`src/rtl/fifo_rd_packer.sv`:
```
// fifo_rd_packer: drains a fall-through FIFO and packs LANES consecutive
// DSIZE-bit words into one wide output word with a lane-enable mask.
// A flush request emits a partially filled word; a one-deep output register
// with valid/ready handshake decouples the packer from the consumer.
module fifo_rd_packer #(
    parameter int DSIZE = 8,
    parameter int LANES = 4
) (
    input  logic                   rclk,
    input  logic                   rrst_n,
    input  logic [DSIZE-1:0]       fifo_rdata,
    input  logic                   fifo_rempty,
    output logic                   fifo_rinc,
    input  logic                   flush,
    output logic [DSIZE*LANES-1:0] out_data,
    output logic [LANES-1:0]       out_be,
    output logic                   out_valid,
    input  logic                   out_ready,
    output logic [15:0]            words_out
);

    localparam int LW = $clog2(LANES);
    localparam int WW = DSIZE * LANES;

    // FILL: accepting FIFO words. HOLD: full word waiting for the output slot.
    // FLUSH: partial word waiting for the output slot.
    typedef enum logic [1:0] {
        FILL  = 2'd0,
        HOLD  = 2'd1,
        FLUSH = 2'd2
    } state_e;

    state_e           state_q, state_d;
    logic [LW-1:0]    lane_q, lane_d;
    logic [WW-1:0]    asm_q, asm_d;
    logic [WW-1:0]    odata_q, odata_d;
    logic [LANES-1:0] obe_q, obe_d;
    logic             ovld_q, ovld_d;
    logic [15:0]      words_q, words_d;

    logic             slot_free;
    logic             cap;
    logic             word_done;
    logic [LW-1:0]    lane_nxt;
    logic [WW-1:0]    asm_cap;
    logic             load;
    logic [WW-1:0]    ld_data;
    logic [LANES-1:0] ld_be;

    // Lanes [cnt-1:0] enabled for a partial word holding cnt entries.
    function automatic logic [LANES-1:0] be_mask(input logic [LW-1:0] cnt);
        logic [LANES-1:0] m;
        m = '0;
        for (int k = 0; k < LANES; k++) begin
            m[k] = (k < int'(cnt));
        end
        return m;
    endfunction

    // Read request: only while accepting, and never while held in reset.
    always_comb begin
        fifo_rinc = rrst_n & ~fifo_rempty & (state_q == FILL);
    end

    // Capture bookkeeping: the assembly word and lane count as they would be
    // after this cycle's capture, so flush sees the post-capture count.
    always_comb begin
        cap       = fifo_rinc;
        slot_free = ~ovld_q | out_ready;
        word_done = cap && (lane_q == LW'(LANES - 1));
        lane_nxt  = cap ? lane_q + LW'(1) : lane_q;
        asm_cap   = asm_q;
        for (int k = 0; k < LANES; k++) begin
            if (cap && (lane_q == LW'(k))) begin
                asm_cap[k*DSIZE +: DSIZE] = fifo_rdata;
            end
        end
    end

    // Next-state logic: decides when the assembly word moves to the output.
    // The assembly register is cleared on every emit so unfilled lanes of a
    // later partial word read back as zero.
    always_comb begin
        state_d = state_q;
        lane_d  = lane_nxt;
        asm_d   = asm_cap;
        load    = 1'b0;
        ld_data = asm_cap;
        ld_be   = '0;
        case (state_q)
            FILL: begin
                if (word_done) begin
                    lane_d = '0;
                    if (slot_free) begin
                        load    = 1'b1;
                        ld_data = asm_cap;
                        ld_be   = '1;
                        asm_d   = '0;
                    end else begin
                        state_d = HOLD;
                    end
                end else if (flush && (lane_nxt != '0)) begin
                    if (slot_free) begin
                        load    = 1'b1;
                        ld_data = asm_cap;
                        ld_be   = be_mask(lane_nxt);
                        asm_d   = '0;
                        lane_d  = '0;
                    end else begin
                        // Keep the count: it sizes the mask when we emit.
                        state_d = FLUSH;
                    end
                end
            end
            HOLD: begin
                if (slot_free) begin
                    load    = 1'b1;
                    ld_data = asm_q;
                    ld_be   = '1;
                    asm_d   = '0;
                    lane_d  = '0;
                    state_d = FILL;
                end
            end
            FLUSH: begin
                if (slot_free) begin
                    load    = 1'b1;
                    ld_data = asm_q;
                    ld_be   = be_mask(lane_q);
                    asm_d   = '0;
                    lane_d  = '0;
                    state_d = FILL;
                end
            end
            default: begin
                state_d = FILL;
                lane_d  = '0;
                asm_d   = '0;
            end
        endcase
    end

    // Output slot: reload on emit, otherwise drop valid once accepted;
    // data and mask are untouched while a word waits.
    always_comb begin
        odata_d = odata_q;
        obe_d   = obe_q;
        ovld_d  = ovld_q;
        words_d = words_q;
        if (ovld_q && out_ready) begin
            ovld_d  = 1'b0;
            words_d = words_q + 16'd1;
        end
        if (load) begin
            odata_d = ld_data;
            obe_d   = ld_be;
            ovld_d  = 1'b1;
        end
    end

    // State and datapath registers, cleared asynchronously.
    always_ff @(posedge rclk or negedge rrst_n) begin
        if (!rrst_n) begin
            state_q <= FILL;
            lane_q  <= '0;
            asm_q   <= '0;
            odata_q <= '0;
            obe_q   <= '0;
            ovld_q  <= 1'b0;
            words_q <= '0;
        end else begin
            state_q <= state_d;
            lane_q  <= lane_d;
            asm_q   <= asm_d;
            odata_q <= odata_d;
            obe_q   <= obe_d;
            ovld_q  <= ovld_d;
            words_q <= words_d;
        end
    end

    // Output port drive.
    always_comb begin
        out_data  = odata_q;
        out_be    = obe_q;
        out_valid = ovld_q;
        words_out = words_q;
    end

endmodule

```
`config.mk`:
```
export PLATFORM = ihp-sg13g2
export DESIGN_NAME = fifo_rd_packer
export DESIGN_NICKNAME = d
export VERILOG_FILES = /design/src/rtl/fifo_rd_packer.sv
export SDC_FILE = /design/constraint.sdc
export NUM_CORES = 1
export LEC_CHECK = 0
export BUFFER_PORTS_ARGS = -buffer_cell sg13g2_buf_2
export CAP_MARGIN = 20
export CORE_MARGIN = 25
export CORE_UTILIZATION = 56
export CTS_CLUSTER_SIZE = 7
export DETAILED_ROUTE_END_ITERATION = 7
export GPL_TIMING_DRIVEN = 0
export PLACE_DENSITY = 0.82
export SLEW_MARGIN = 10
export SYNTH_ARGS = -nofsm -noshare
export SYNTH_HDL_FRONTEND = slang
export SYNTH_SLANG_ARGS = --single-unit
```
`constraint.sdc`:
```
create_clock -name rclk -period 1.5 [get_ports rclk]
set_clock_uncertainty 0.1 [all_clocks]
set_input_delay 0.15 -clock rclk [delete_from_list [all_inputs] [get_ports rclk]]
set_output_delay 0.15 -clock rclk [all_outputs]
set_load 0.01 [all_outputs]
```
After elaboration in Yosys (flattened, before gate mapping)
Cells that the tools add are included.
Cells by class
  eq/ne operators: 9
  reductions and logical operators: 12
  add/sub/neg operators: 2
  bitwise operators: 5
  multiplexer cells: 33
  order comparisons: 6
Operators with widths (count)
  $mux W32: 5
  $pmux W32 S2: 1
  $mux W8: 4
  $mux W2: 9
  $add A16 B1 Y16 const B: 1
  $pmux W4 S3: 1
  $mux W3: 3
  $lt A1 B2 Y1 const A: 4
  $mux W4: 2
  $pmux W2 S2: 2
  $eq A2 B2 Y1 const B: 3
  $logic_and A1 B1 Y1: 6
  $ne A3 B3 Y1 const B: 2
  $mux W1: 5
  $eq A2 B1 Y1 const B: 2
  $logic_not A2 Y1: 2
  $lt A2 B2 Y1 const A: 2
  $reduce_and A4 Y1: 1
  $reduce_bool A2 Y1: 2
  $ne A3 B2 Y1 const B: 1
  $add A2 B1 Y2 const B: 1
  $and A1 B1 Y1: 2
  $ne A2 B1 Y1 const B: 1
  $not A1 Y1: 2
  3 further kinds: 3
Storage, ports and cells
  output and inout port bits: 54
  bits in registers: 89
  input bits: 13
  word-level logic and storage cells: 74

Depth between registers and ports, before layout
Gate-level depths: netlist of run 1.
  depth in word-level cells: 10
  depth in mapped cells: 8
  mapped depth without buffers: 6

Least setup slack after synthesis of run 1
No wires, ideal clock.
  path type: register to register
  start point: register ovld_q (netlist: out_valid)
  end point: register words_q[15] (netlist: words_out[15])
  path slack: 242 ps
  period minus slack after synthesis: 1258 ps
  setup time: 124 ps
  data required time: 1276 ps
  stages on the path, launching flop included: 7
  arrival time: 1034 ps
  path buffers: 1
  cell sequence: dfrbpq_1 > nand4_1 > nor3_2 > nand4_1 > buf_4 > nor3_2 > xor2_1
Between the ends
  word-level cells in the longest chain between the ends: 1
Ends and longest elaborated chain
  start: declaration: RTL line 38  | logic ovld_q, ovld_d;
  start signal: assignment: RTL line 177  | ovld_q <= ovld_d;
  $logic_and A1 B1 Y1: RTL line 150  | if (ovld_q && out_ready) begin
  end signal: assignment: RTL line 178  | words_q <= words_d;
  end: declaration: RTL line 39  | logic [15:0] words_q, words_d;
No other way between the ends.
A chain may end at the register's enable or synchronous reset.

Final worst setup path of run 1
  start point: register state_q[0]
  end point: register asm_q[27]
Between the ends
  word-level cells in the longest chain between the ends: 8
  elaborated cells between the ends (all ways): 14
  those cells by class: eq/ne: 2; mux: 6; bitwise: 1; reduce/logical: 5
Ends and longest elaborated chain
  start: declaration: RTL line 33  | state_e state_q, state_d;
  start signal: assignment: RTL line 172  | state_q <= state_d;
  $logic_not A2 Y1: RTL line 62, 90
  $and A1 B1 Y1: RTL line 62  | fifo_rinc = rrst_n & ~fifo_rempty & (state_q == FILL);
  $logic_and A1 B1 Y1 or $mux W2 (tied branches): RTL line 70, 74, 71
  $mux W8 or $reduce_bool A2 Y1 (tied branches): RTL line 74, 102
  $mux W32 or $logic_and A1 B1 Y1 (tied branches)
  $mux W32: RTL line 102  | end else if (flush && (lane_nxt != '0)) begin
  $mux W32: RTL line 92  | if (word_done) begin
  $pmux W32 S2 *: RTL line 90  | case (state_q)
  named net asm_d[27]: RTL line 35  | logic [WW-1:0] asm_q, asm_d;
  end signal: assignment: RTL line 174  | asm_q <= asm_d;
  end: declaration: RTL line 35
The timed path passes the listed nets; every way through them passes the cells marked *.

==> summary.md, run 1 <==
| Metric | Value |
|---|---|
| Status | `finished, violations left` |
| Failing checks | `fanout limit` |
| Largest net degree at the start of global routing | `17` |
| GRT Util Overall | `6.833%` |
| Area of the multi-input gates | `2564 um2` |
| Worst Max-Slew Pin Slew | `0.3895 ns` |
| Register area | `4362 um2` |
| Total detailed-routing wirelength | `12800 um` |
| Core Util, Final | `70.63%` |
| Top area cells in the synthesized netlist | `dfrbpq_1, mux2_1, and2_1, o21ai_1, xnor2_1` |
| Synth Flop Type | `dfrbpq_1` |
| Share of post-route cells with drive strength above 1 | `26.93%` |
| Syn avg cell area | `22.46 um2` |
| Flops & latches, synth | `89` |
| Routed via count | `2699` |
| R2r endpoint | `asm_q[27]` |
| F_max | `702.6 MHz` |
| Final worst path period share | `94.89%` |
| CP Data Required Time | `1.59 ns` |
| Tmin final | `1.423 ns` |
| Nets | `461` |
| R2R Setup Slk | `0.08 ns` |
| Kind of critical path | `flop to flop` |
| Top post-synthesis cells by count | `dfrbpq_1, mux2_1, and2_1` |
| Max transition margin | `84.47%` |
| Reg-to-reg startpoint | `state_q[0]` |
| Worst-case reg-to-reg path depth | `8` |
| # Taps | `0` |
| First drt pass iteration count | `4` |
| Worst Hold Class | `primary input to flop` |
| Root buf cell | `buf_4` |
| Area Overhead vs Synth | `21.37%` |
| CP Cell Sequence | `buf_2 -> buf_4 -> nand2_2 -> and2_1 -> buf_2 -> buf_4 -> a21oi_1 -> o21ai_1` |
| Diode count | `0` |
| Ports | `67` |
| Clk slew on worst S/H paths | `0.03 ns` |
| Yosys warnings | `1` |
| HPWL Detailed | `9631 um` |
| Number of global-route vias before repair | `2960` |
| Hold Fails Final Rpt | `0` |
| Levels on crit path | `8` |
| CP top delay family | `compound AO/OA/AOI/OAI gates` |
| Final setup vio count | `0` |
| Core footprint | `12310 um2` |
| Syn_nets | `332` |
| Area leader, netlist | `dfrbpq_1` |
| Worst skew pair latency | `0.33 ns` |
| GPL Wtd Cong | `0.5324` |
| Total Power | `7.286 mW` |
| Critical-path top delay cell | `a21oi_1` |
| Pins over their slew limit | `0` |
| # fillers | `517` |
| Drc violations | `0` |
| Die ar. | `26610 um2` |
| Die width | `163.1 um` |
| Dpl ws | `-0.4987 ns` |
| Max-fanout violation count | `1` |
| Worst setup path startpoint | `state_q[0]` |
| Top-count cell post-synth | `dfrbpq_1` |
| CTS H-Tree Depth | `4` |
| Pwr/cell area | `837.8 nW/um2` |
| Via/cell ratio | `5.958` |
| Post-Syn Area | `7165 um2` |
| Port buffer count | `66` |
| Worst-path fanout max | `8` |
| Antenna violations before repair | `0` |
| Grt ovf | `0` |
| CP endpoint | `asm_q[27]` |
| WP buf/inv | `4` |
| Global-route wire length before repair | `20180 um` |
| Crit path DAT | `1.52 ns` |
| TritonCTS clock tree | `built` |
| Row Count | `29` |
| Starting Density | `58.19%` |
| Top cell type's share of synthesized area | `60.85%` |
| Clk buf depth | `2` |
| ANT nets after route | `0` |
| WL/cell | `28.26 um` |
| CP peak stage delay | `0.31 ns` |
| Total CTS buffers | `17` |
| CP endpoint kind | `flop` |
| CTS sink count | `89` |
| Leak | `295.5 nW` |
| Die Y-Extent | `163.1 um` |
| # Max-Cap Violations | `0` |
| 1st-iter DRT viols | `204` |
| Cells after Synth | `319` |
| Crit start category | `flop` |
| VDD IR max | `8.856 mV` |
| Final worst setup slack | `0.07670 ns` |
| Synth unique cells | `30` |
| Sequential element share of the synthesized area | `60.85%` |
metrics by stage:
stage               setup TNS [ns]  std cells  cell area (um2)  hold WS [ns]
CTS                              0        448             8598       0.01883
global placement            -60.80        385             7764        0.1680
floorplan                        0        319             7165        0.1470
detailed placement          -26.61        412             7960        0.1751
finish                           0        453             8696       0.04650
global route              -0.03220        453             8696       0.05161
cell usage in the layout, fill, tap and decap left out, types with 3 or more instances in the layout:
cell,instances
inv_1,17
nand2_1,17
xor2_1,6
nor3_2,4
nor2_1,9
dlygate4sd3_1,10
nand3_1,11
a22oi_1,3
nand2_2,4
dfrbpq_1,88
nand4_1,6
and2_1,25
mux2_1,64
o21ai_1,20
buf_2,72
buf_8,17
a21oi_1,6
buf_4,19
buf_1,24
xnor2_1,11
nor2_2,3
nor3_1,3
flip-flops by register name, indices dropped and copies added (netlist names):
signal	count
out_data	32
out_valid	1
words_out	16
lane_q	2
asm_q	32
state_q	2
out_be	4
final cells by class:
type	instances	area share, %
Clock buffer	17	4.507
Timing Repair Buffer	110	12.46
Buffer	15	2.212
Sequential cell	89	50.16
Inverter	11	0.7511
Multi-Input combinational cell	204	29.48
Clock inverter	7	0.4381
metal layers:
layer,vias to the layer above,wire length (um),GRT usage [%]
Metal5,-,0,0
Metal4,0,252,0
Metal3,57,5854,10.87
Metal2,1211,6696,17.16
Metal1,1431,-,-
how the worst min path moves through the flow:
stage                        from             to  slack, ns  cells after the start
global placement    words_out[15]  words_out[15]       0.17                      1
floorplan                  rrst_n       asm_q[0]       0.15                      0
detailed placement  words_out[15]  words_out[15]       0.18                      1
CTS                        rrst_n   out_data[11]       0.02                      2
global route                flush      out_be[1]       0.05                      4
finish                      flush      out_be[1]       0.05                      4
cell families (layout without fill, tap and decap cells):
group,Yosys count,after routing,share of synthesized area (%)
buffers and inverters,26,160,3.520
XOR/XNOR,17,17,3.444
AND/OR/NAND/NOR,91,91,11.67
flip-flops,89,89,60.85
multiplexers,64,64,16.21
AO/OA/AOI/OAI,32,32,4.303
repair_timing:
action	CTS	global route
hold buffers	9	1
gates cloned	0	0
hold endpoints to repair	11	1
setup buffers	3	5
endpoints found under the setup margin	48	50
pin swaps	1	2
resized for setup	14	11
worst reg2reg max path, stage delays in order (launching register included):
cell	delay, ns
dfrbpq_2	0.19
buf_2	0.09
buf_4	0.11
nand2_2	0.05
and2_1	0.08
buf_2	0.08
buf_4	0.09
a21oi_1	0.31
o21ai_1	0.17
report_power, final:
| group | internal [mW] | switching (mW) |
|---|---|---|
| sequential | 4.06 | 0.201 |
| clock | 0.818 | 0.575 |
| combinational | 0.907 | 0.723 |
(Power assumes the default switching activity.)
==> run 2, diff against run 1 <==
--- a/config.mk
+++ b/config.mk
@@ -12,7 +12,7 @@
 export CTS_CLUSTER_SIZE = 7
 export DETAILED_ROUTE_END_ITERATION = 7
 export GPL_TIMING_DRIVEN = 0
-export PLACE_DENSITY = 0.82
+export PLACE_DENSITY = 0.91
 export SLEW_MARGIN = 10
 export SYNTH_ARGS = -nofsm -noshare
 export SYNTH_HDL_FRONTEND = slang
==> run 2 against run 1 <==
Compared with the run above: die area stayed put; critical path type unchanged; clock power hardly changed; the run still ends with fanout limit unresolved; highest routed layer unchanged; largest power group unchanged; register-to-register slack hardly changed.
==> summary.md, run 2 (synthesis gave the netlist of run 1 again) <==
| Metric | Value |
|---|---|
| 1st-iter DRT viols | `222` |
| Total Power | `7.333 mW` |
| Ports | `67` |
| # Taps | `0` |
| RSZ-0062 raised after global routing | `true` |
| Kind of critical path | `flop to flop` |
| Most frequent cells in the layout | `dfrbpq_1, buf_2, mux2_1` |
| Diode count | `0` |
| Max transition margin | `86.13%` |
| Starting Density | `58.19%` |
| Antenna violations before repair | `0` |
| Worst skew pair latency | `0.34 ns` |
| Commonest non-fill, non-tap cell in the layout | `dfrbpq_1` |
| Tmin final | `1.416 ns` |
| Worst-path fanout max | `8` |
| Status | `finished, violations left` |
| VDD IR max | `7.952 mV` |
| # Max-Cap Violations | `0` |
| Clk slew on worst S/H paths | `0.03 ns` |
| # fillers | `523` |
| Max-fanout violation count | `1` |
| Routed via count | `2787` |
| Core footprint | `12310 um2` |
| Die width | `163.1 um` |
| Number of global-route vias before repair | `2947` |
| HPWL Detailed | `10000 um` |
| Final setup vio count | `0` |
| Crit start category | `flop` |
| Clk buf depth | `2` |
| First drt pass iteration count | `4` |
| CP Data Required Time | `1.61 ns` |
| Die Y-Extent | `163.1 um` |
| Largest net degree at the start of global routing | `17` |
| Final worst path period share | `94.41%` |
| Root buf cell | `buf_4` |
| Leak | `293.0 nW` |
| CTS sink count | `89` |
| GPL Wtd Cong | `0.5353` |
| WL/cell | `29.30 um` |
| Grt ovf | `0` |
| Die ar. | `26610 um2` |
| Area Overhead vs Synth | `21.25%` |
| Setup TNS Final | `0 ns` |
| Nets | `461` |
| Failing checks | `fanout limit` |
| ANT nets after route | `0` |
| F_max | `706.1 MHz` |
| Share of post-route cells with drive strength above 1 | `27.15%` |
| Worst Hold Class | `primary input to flop` |
| Row Count | `29` |
| Total CTS buffers | `17` |
| TritonCTS clock tree | `built` |
| Global-route wire length before repair | `20560 um` |
| Worst Max-Slew Pin Slew | `0.3479 ns` |
| Pins over their slew limit | `0` |
| GRT Util Overall | `7.028%` |
| Crit path DAT | `1.53 ns` |
| Drc violations | `0` |
| Total detailed-routing wirelength | `13270 um` |
| Via/cell ratio | `6.152` |
| Port buffer count | `66` |
| Hold Fails Final Rpt | `0` |
| CP endpoint kind | `flop` |
| Pwr/cell area | `844.1 nW/um2` |
| CTS H-Tree Depth | `4` |
-- run 2: changes by cell type in the layout (fill, tap and decap cells not counted) --
cell and delta:
buf_2 +3, dlygate4sd3_1 -1, buf_4 -3, buf_8 +1
-- run 2: power breakdown --
group          internal (mW)  total (mW)  switching [mW]
clock network          0.818        1.40           0.579
logic                  0.908        1.66           0.754
registers               4.06        4.27           0.213
total                   5.79        7.33            1.55
-- run 2: cell type report --
cell class	count	area, um2	area share, %
Clock inverter	7	38.10	0.4386
Clock buffer	17	391.9	4.511
Buffer	15	192.3	2.214
Timing Repair Buffer	110	1074	12.36
Inverter	11	65.32	0.7519
Multi-Input combinational cell	204	2564	29.51
Sequential cell	89	4362	50.21
-- run 2: final timing paths --
check	start	endpoint	slack (ns)	depth (start not counted)
max in group asynchronous	rrst_n	out_data[25]	0.76	4
min in group asynchronous	rrst_n	out_data[11]	0.07	2
setup reg to reg	state_q[0]	out_data[15]	0.08	9
setup / recovery	state_q[0]	out_data[15]	0.08	9
hold reg to reg	words_out[15]	words_out[15]	0.18	1
hold / removal	flush	out_be[1]	0.06	4
-- run 2: repair_timing --
| action | in CTS | in global routing |
|---|---|---|
| resized for setup | 14 | 12 |
| endpoints found under the setup margin | 49 | 51 |
| endpoints found under the hold margin | 11 | 0 |
| pin swaps | 1 | 2 |
| hold buffers | 9 | 0 |
| setup buffers | 3 | 6 |
-- run 2: per-layer routing --
metal	vias up	GRT usage (%)	wire length, um
Metal5	-	0	0
Metal1	1438	-	-
Metal3	49	11.01	5906
Metal4	0	0.08582	223
Metal2	1300	17.80	7141
-- run 2: stage by stage --
stage          hold slack [ns]  worst slack [ns]  util [%]  instances  instance area, um2
6_report               0.06032           0.08386     70.56        453                8687
5_1_grt                0.04462         -0.006803     70.56        453                8687
4_1_cts                0.03525           0.01833     69.78        447                8591
3_5_place_dp            0.1751           -0.4668     64.59        411                7953
3_3_place_gp            0.1675           -0.8794     63.06        385                7764
2_1_floorplan           0.1470            0.2423         -        319                7165
-- run 2: worst max-delay path: stages (launching register included) --
cell and delay (ns):
dfrbpq_2 0.19, buf_2 0.08, buf_4 0.09, nor3_1 0.12, o21ai_1 0.10, nand4_1 0.07
buf_4 0.12, buf_4 0.10, buf_4 0.13, mux2_1 0.19
==> run 3, diff against run 2 <==
--- a/config.mk
+++ b/config.mk
@@ -8,11 +8,11 @@
 export BUFFER_PORTS_ARGS = -buffer_cell sg13g2_buf_2
 export CAP_MARGIN = 20
 export CORE_MARGIN = 25
-export CORE_UTILIZATION = 56
+export CORE_UTILIZATION = 42
 export CTS_CLUSTER_SIZE = 7
 export DETAILED_ROUTE_END_ITERATION = 7
 export GPL_TIMING_DRIVEN = 0
-export PLACE_DENSITY = 0.91
+export PLACE_DENSITY = 0.73
 export SLEW_MARGIN = 10
 export SYNTH_ARGS = -nofsm -noshare
 export SYNTH_HDL_FRONTEND = slang
==> run 3 against run 2 <==
Compared with the run above: the flow still finishes with violations (fanout limit); register-to-register slack about the same; die area increased by 23%; maximum frequency decreased by 0.34%; first-iteration DRC count decreased by 55%; clock-buffer cell count unchanged; flip-flop and latch count unchanged; final cell count decreased by 0.44%; critical path type unchanged; largest cell class unchanged.
==> summary.md, run 3 (synthesis gave the netlist of run 1 again) <==
| Metric | Value |
|---|---|
| Hold Fails Final Rpt | `0` |
| WL/cell | `29.93 um` |
| Finished Layout Cells | `451` |
| Clk slew on worst S/H paths | `0.04 ns` |
| Wire length on Metal3 | `6313 um` |
| CTS sink count | `89` |
| Final worst path period share | `94.73%` |
| Status | `finished, violations left` |
| Routed via count | `2689` |
| Max transition margin | `85.10%` |
| Grt ovf | `0` |
| Core footprint | `16720 um2` |
| Worst-path fanout max | `8` |
| Ports | `67` |
| CP endpoint kind | `flop` |
| HPWL Detailed | `10000 um` |
| Diode count | `0` |
| Kind of critical path | `flop to flop` |
| GRT Util Overall | `5.663%` |
| Area Overhead vs Synth | `21.04%` |
| Worst Max-Slew Pin Slew | `0.3735 ns` |
| Port buffer count | `66` |
| Global-route wire length before repair | `20940 um` |
| Worst skew pair latency | `0.34 ns` |
| Crit path DAT | `1.54 ns` |
| Number of global-route vias before repair | `2958` |
| GPL Wtd Cong | `0.4999` |
| Final worst setup slack | `0.07908 ns` |
| Largest net degree at the start of global routing | `17` |
| Share of post-route cells with drive strength above 1 | `26.83%` |
| VDD IR max | `7.878 mV` |
| Setup TNS Final | `0 ns` |
| CP Data Required Time | `1.62 ns` |
| Total detailed-routing wirelength | `13500 um` |
| Total CTS buffers | `17` |
| Worst Hold Class | `primary input to flop` |
| Metal4 wire len | `141 um` |
| Dpl ws | `-0.6273 ns` |
| Die ar. | `32620 um2` |
| Total Power | `7.338 mW` |
| Clk buf depth | `2` |
| First drt pass iteration count | `4` |
| ANT nets after route | `0` |
| Row Count | `34` |
| Post-route cell area | `8673 um2` |
| Root buf cell | `buf_4` |
| Top sig layer | `Metal4` |
| Pwr/cell area | `846.1 nW/um2` |
| Worst Hold End | `lane_q[1]` |
| Nets | `459` |
| Leak | `561.8 nW` |
| # Taps | `0` |
| CTS H-Tree Depth | `4` |
| Failing checks | `fanout limit` |
| Die width | `180.6 um` |
| Antenna violations before repair | `0` |
| TritonCTS clock tree | `built` |
| Most frequent cells in the layout | `dfrbpq_1, buf_2, mux2_1` |
| Placed Cells incl. Taps | `410` |
| WHS | `0.04456 ns` |
| DRT Metal2 WL | `7043 um` |
| R2R Setup Slk | `0.08 ns` |
| Final setup vio count | `0` |
| Drc violations | `0` |
| Crit start category | `flop` |
| Hold Crit Start | `flush` |
| Core Util, Final | `51.88%` |
| F_max | `703.8 MHz` |
| Via/cell ratio | `5.962` |
| Tmin final | `1.421 ns` |
| 1st-iter DRT viols | `101` |
| Worst-case reg-to-reg path depth | `8` |
| # Max-Cap Violations | `0` |
| Commonest non-fill, non-tap cell in the layout | `dfrbpq_1` |
| Reg-to-reg startpoint | `state_q[1]` |
| Area after DPL | `7945 um2` |
| R2r endpoint | `out_data[28]` |
| WHS Path Cells | `4` |
| Starting Density | `42.86%` |
| Pins over their slew limit | `0` |
| Max-fanout violation count | `1` |
| Die Y-Extent | `180.6 um` |
run 3: changes by cell type in the layout (fill, tap and decap cells not counted), sizes merged:
cell,previous run,this run
buf,133,131
run 3: worst max path at each step:
stage	from	end	slack (ns)	cells past startpoint
after floorplan	out_valid	words_out[15]	0.24	6
after global placement	rrst_n	out_data[30]	-0.91	7
after detailed placement	rrst_n	out_be[0]	-0.63	10
after CTS	state_q[0]	asm_q[8]	0.01	11
after global routing	state_q[0]	asm_q[8]	-0.002	11
final	state_q[1]	out_data[28]	0.08	8
run 3: timing repair:
| item | CTS | global route |
|---|---|---|
| pin swaps | 1 | 1 |
| hold endpoints to repair | 10 | 0 |
| hold buffers | 9 | 0 |
| resized for setup | 16 | 9 |
| setup buffers | 3 | 5 |
| setup endpoints to repair | 69 | 54 |
run 3: report_power, final:
part	total, mW	switching (mW)	internal, mW
sequential	4.27	0.206	4.06
combinational	1.65	0.735	0.910
clock	1.43	0.608	0.818
run 3: final cells by class:
type                       instances  area, um2
multi-input combinational        204       2560
timing repair buffer             108       1065
inverter                          11      65.32
clock buffer                      17      391.9
buffer                            15      192.3
fill                             909       8045
clock inverter                     7      38.10
sequential                        89       4360
run 3: worst max-delay path, cell delays in order (launching register included):
cell      delay, ns
dfrbpq_1       0.17
buf_4          0.07
buf_4          0.09
nor2_2         0.10
nand2_2        0.13
nor2_2         0.11
buf_1          0.20
mux2_1         0.21
mux2_1         0.11
run 3: per-layer routing:
| layer | track usage (%) | up-vias |
|---|---|---|
| Metal4 | 0 | 0 |
| Metal3 | 9.569 | 28 |
| Metal2 | 13.48 | 1233 |
| Metal1 | - | 1428 |
| Metal5 | 0 | - |
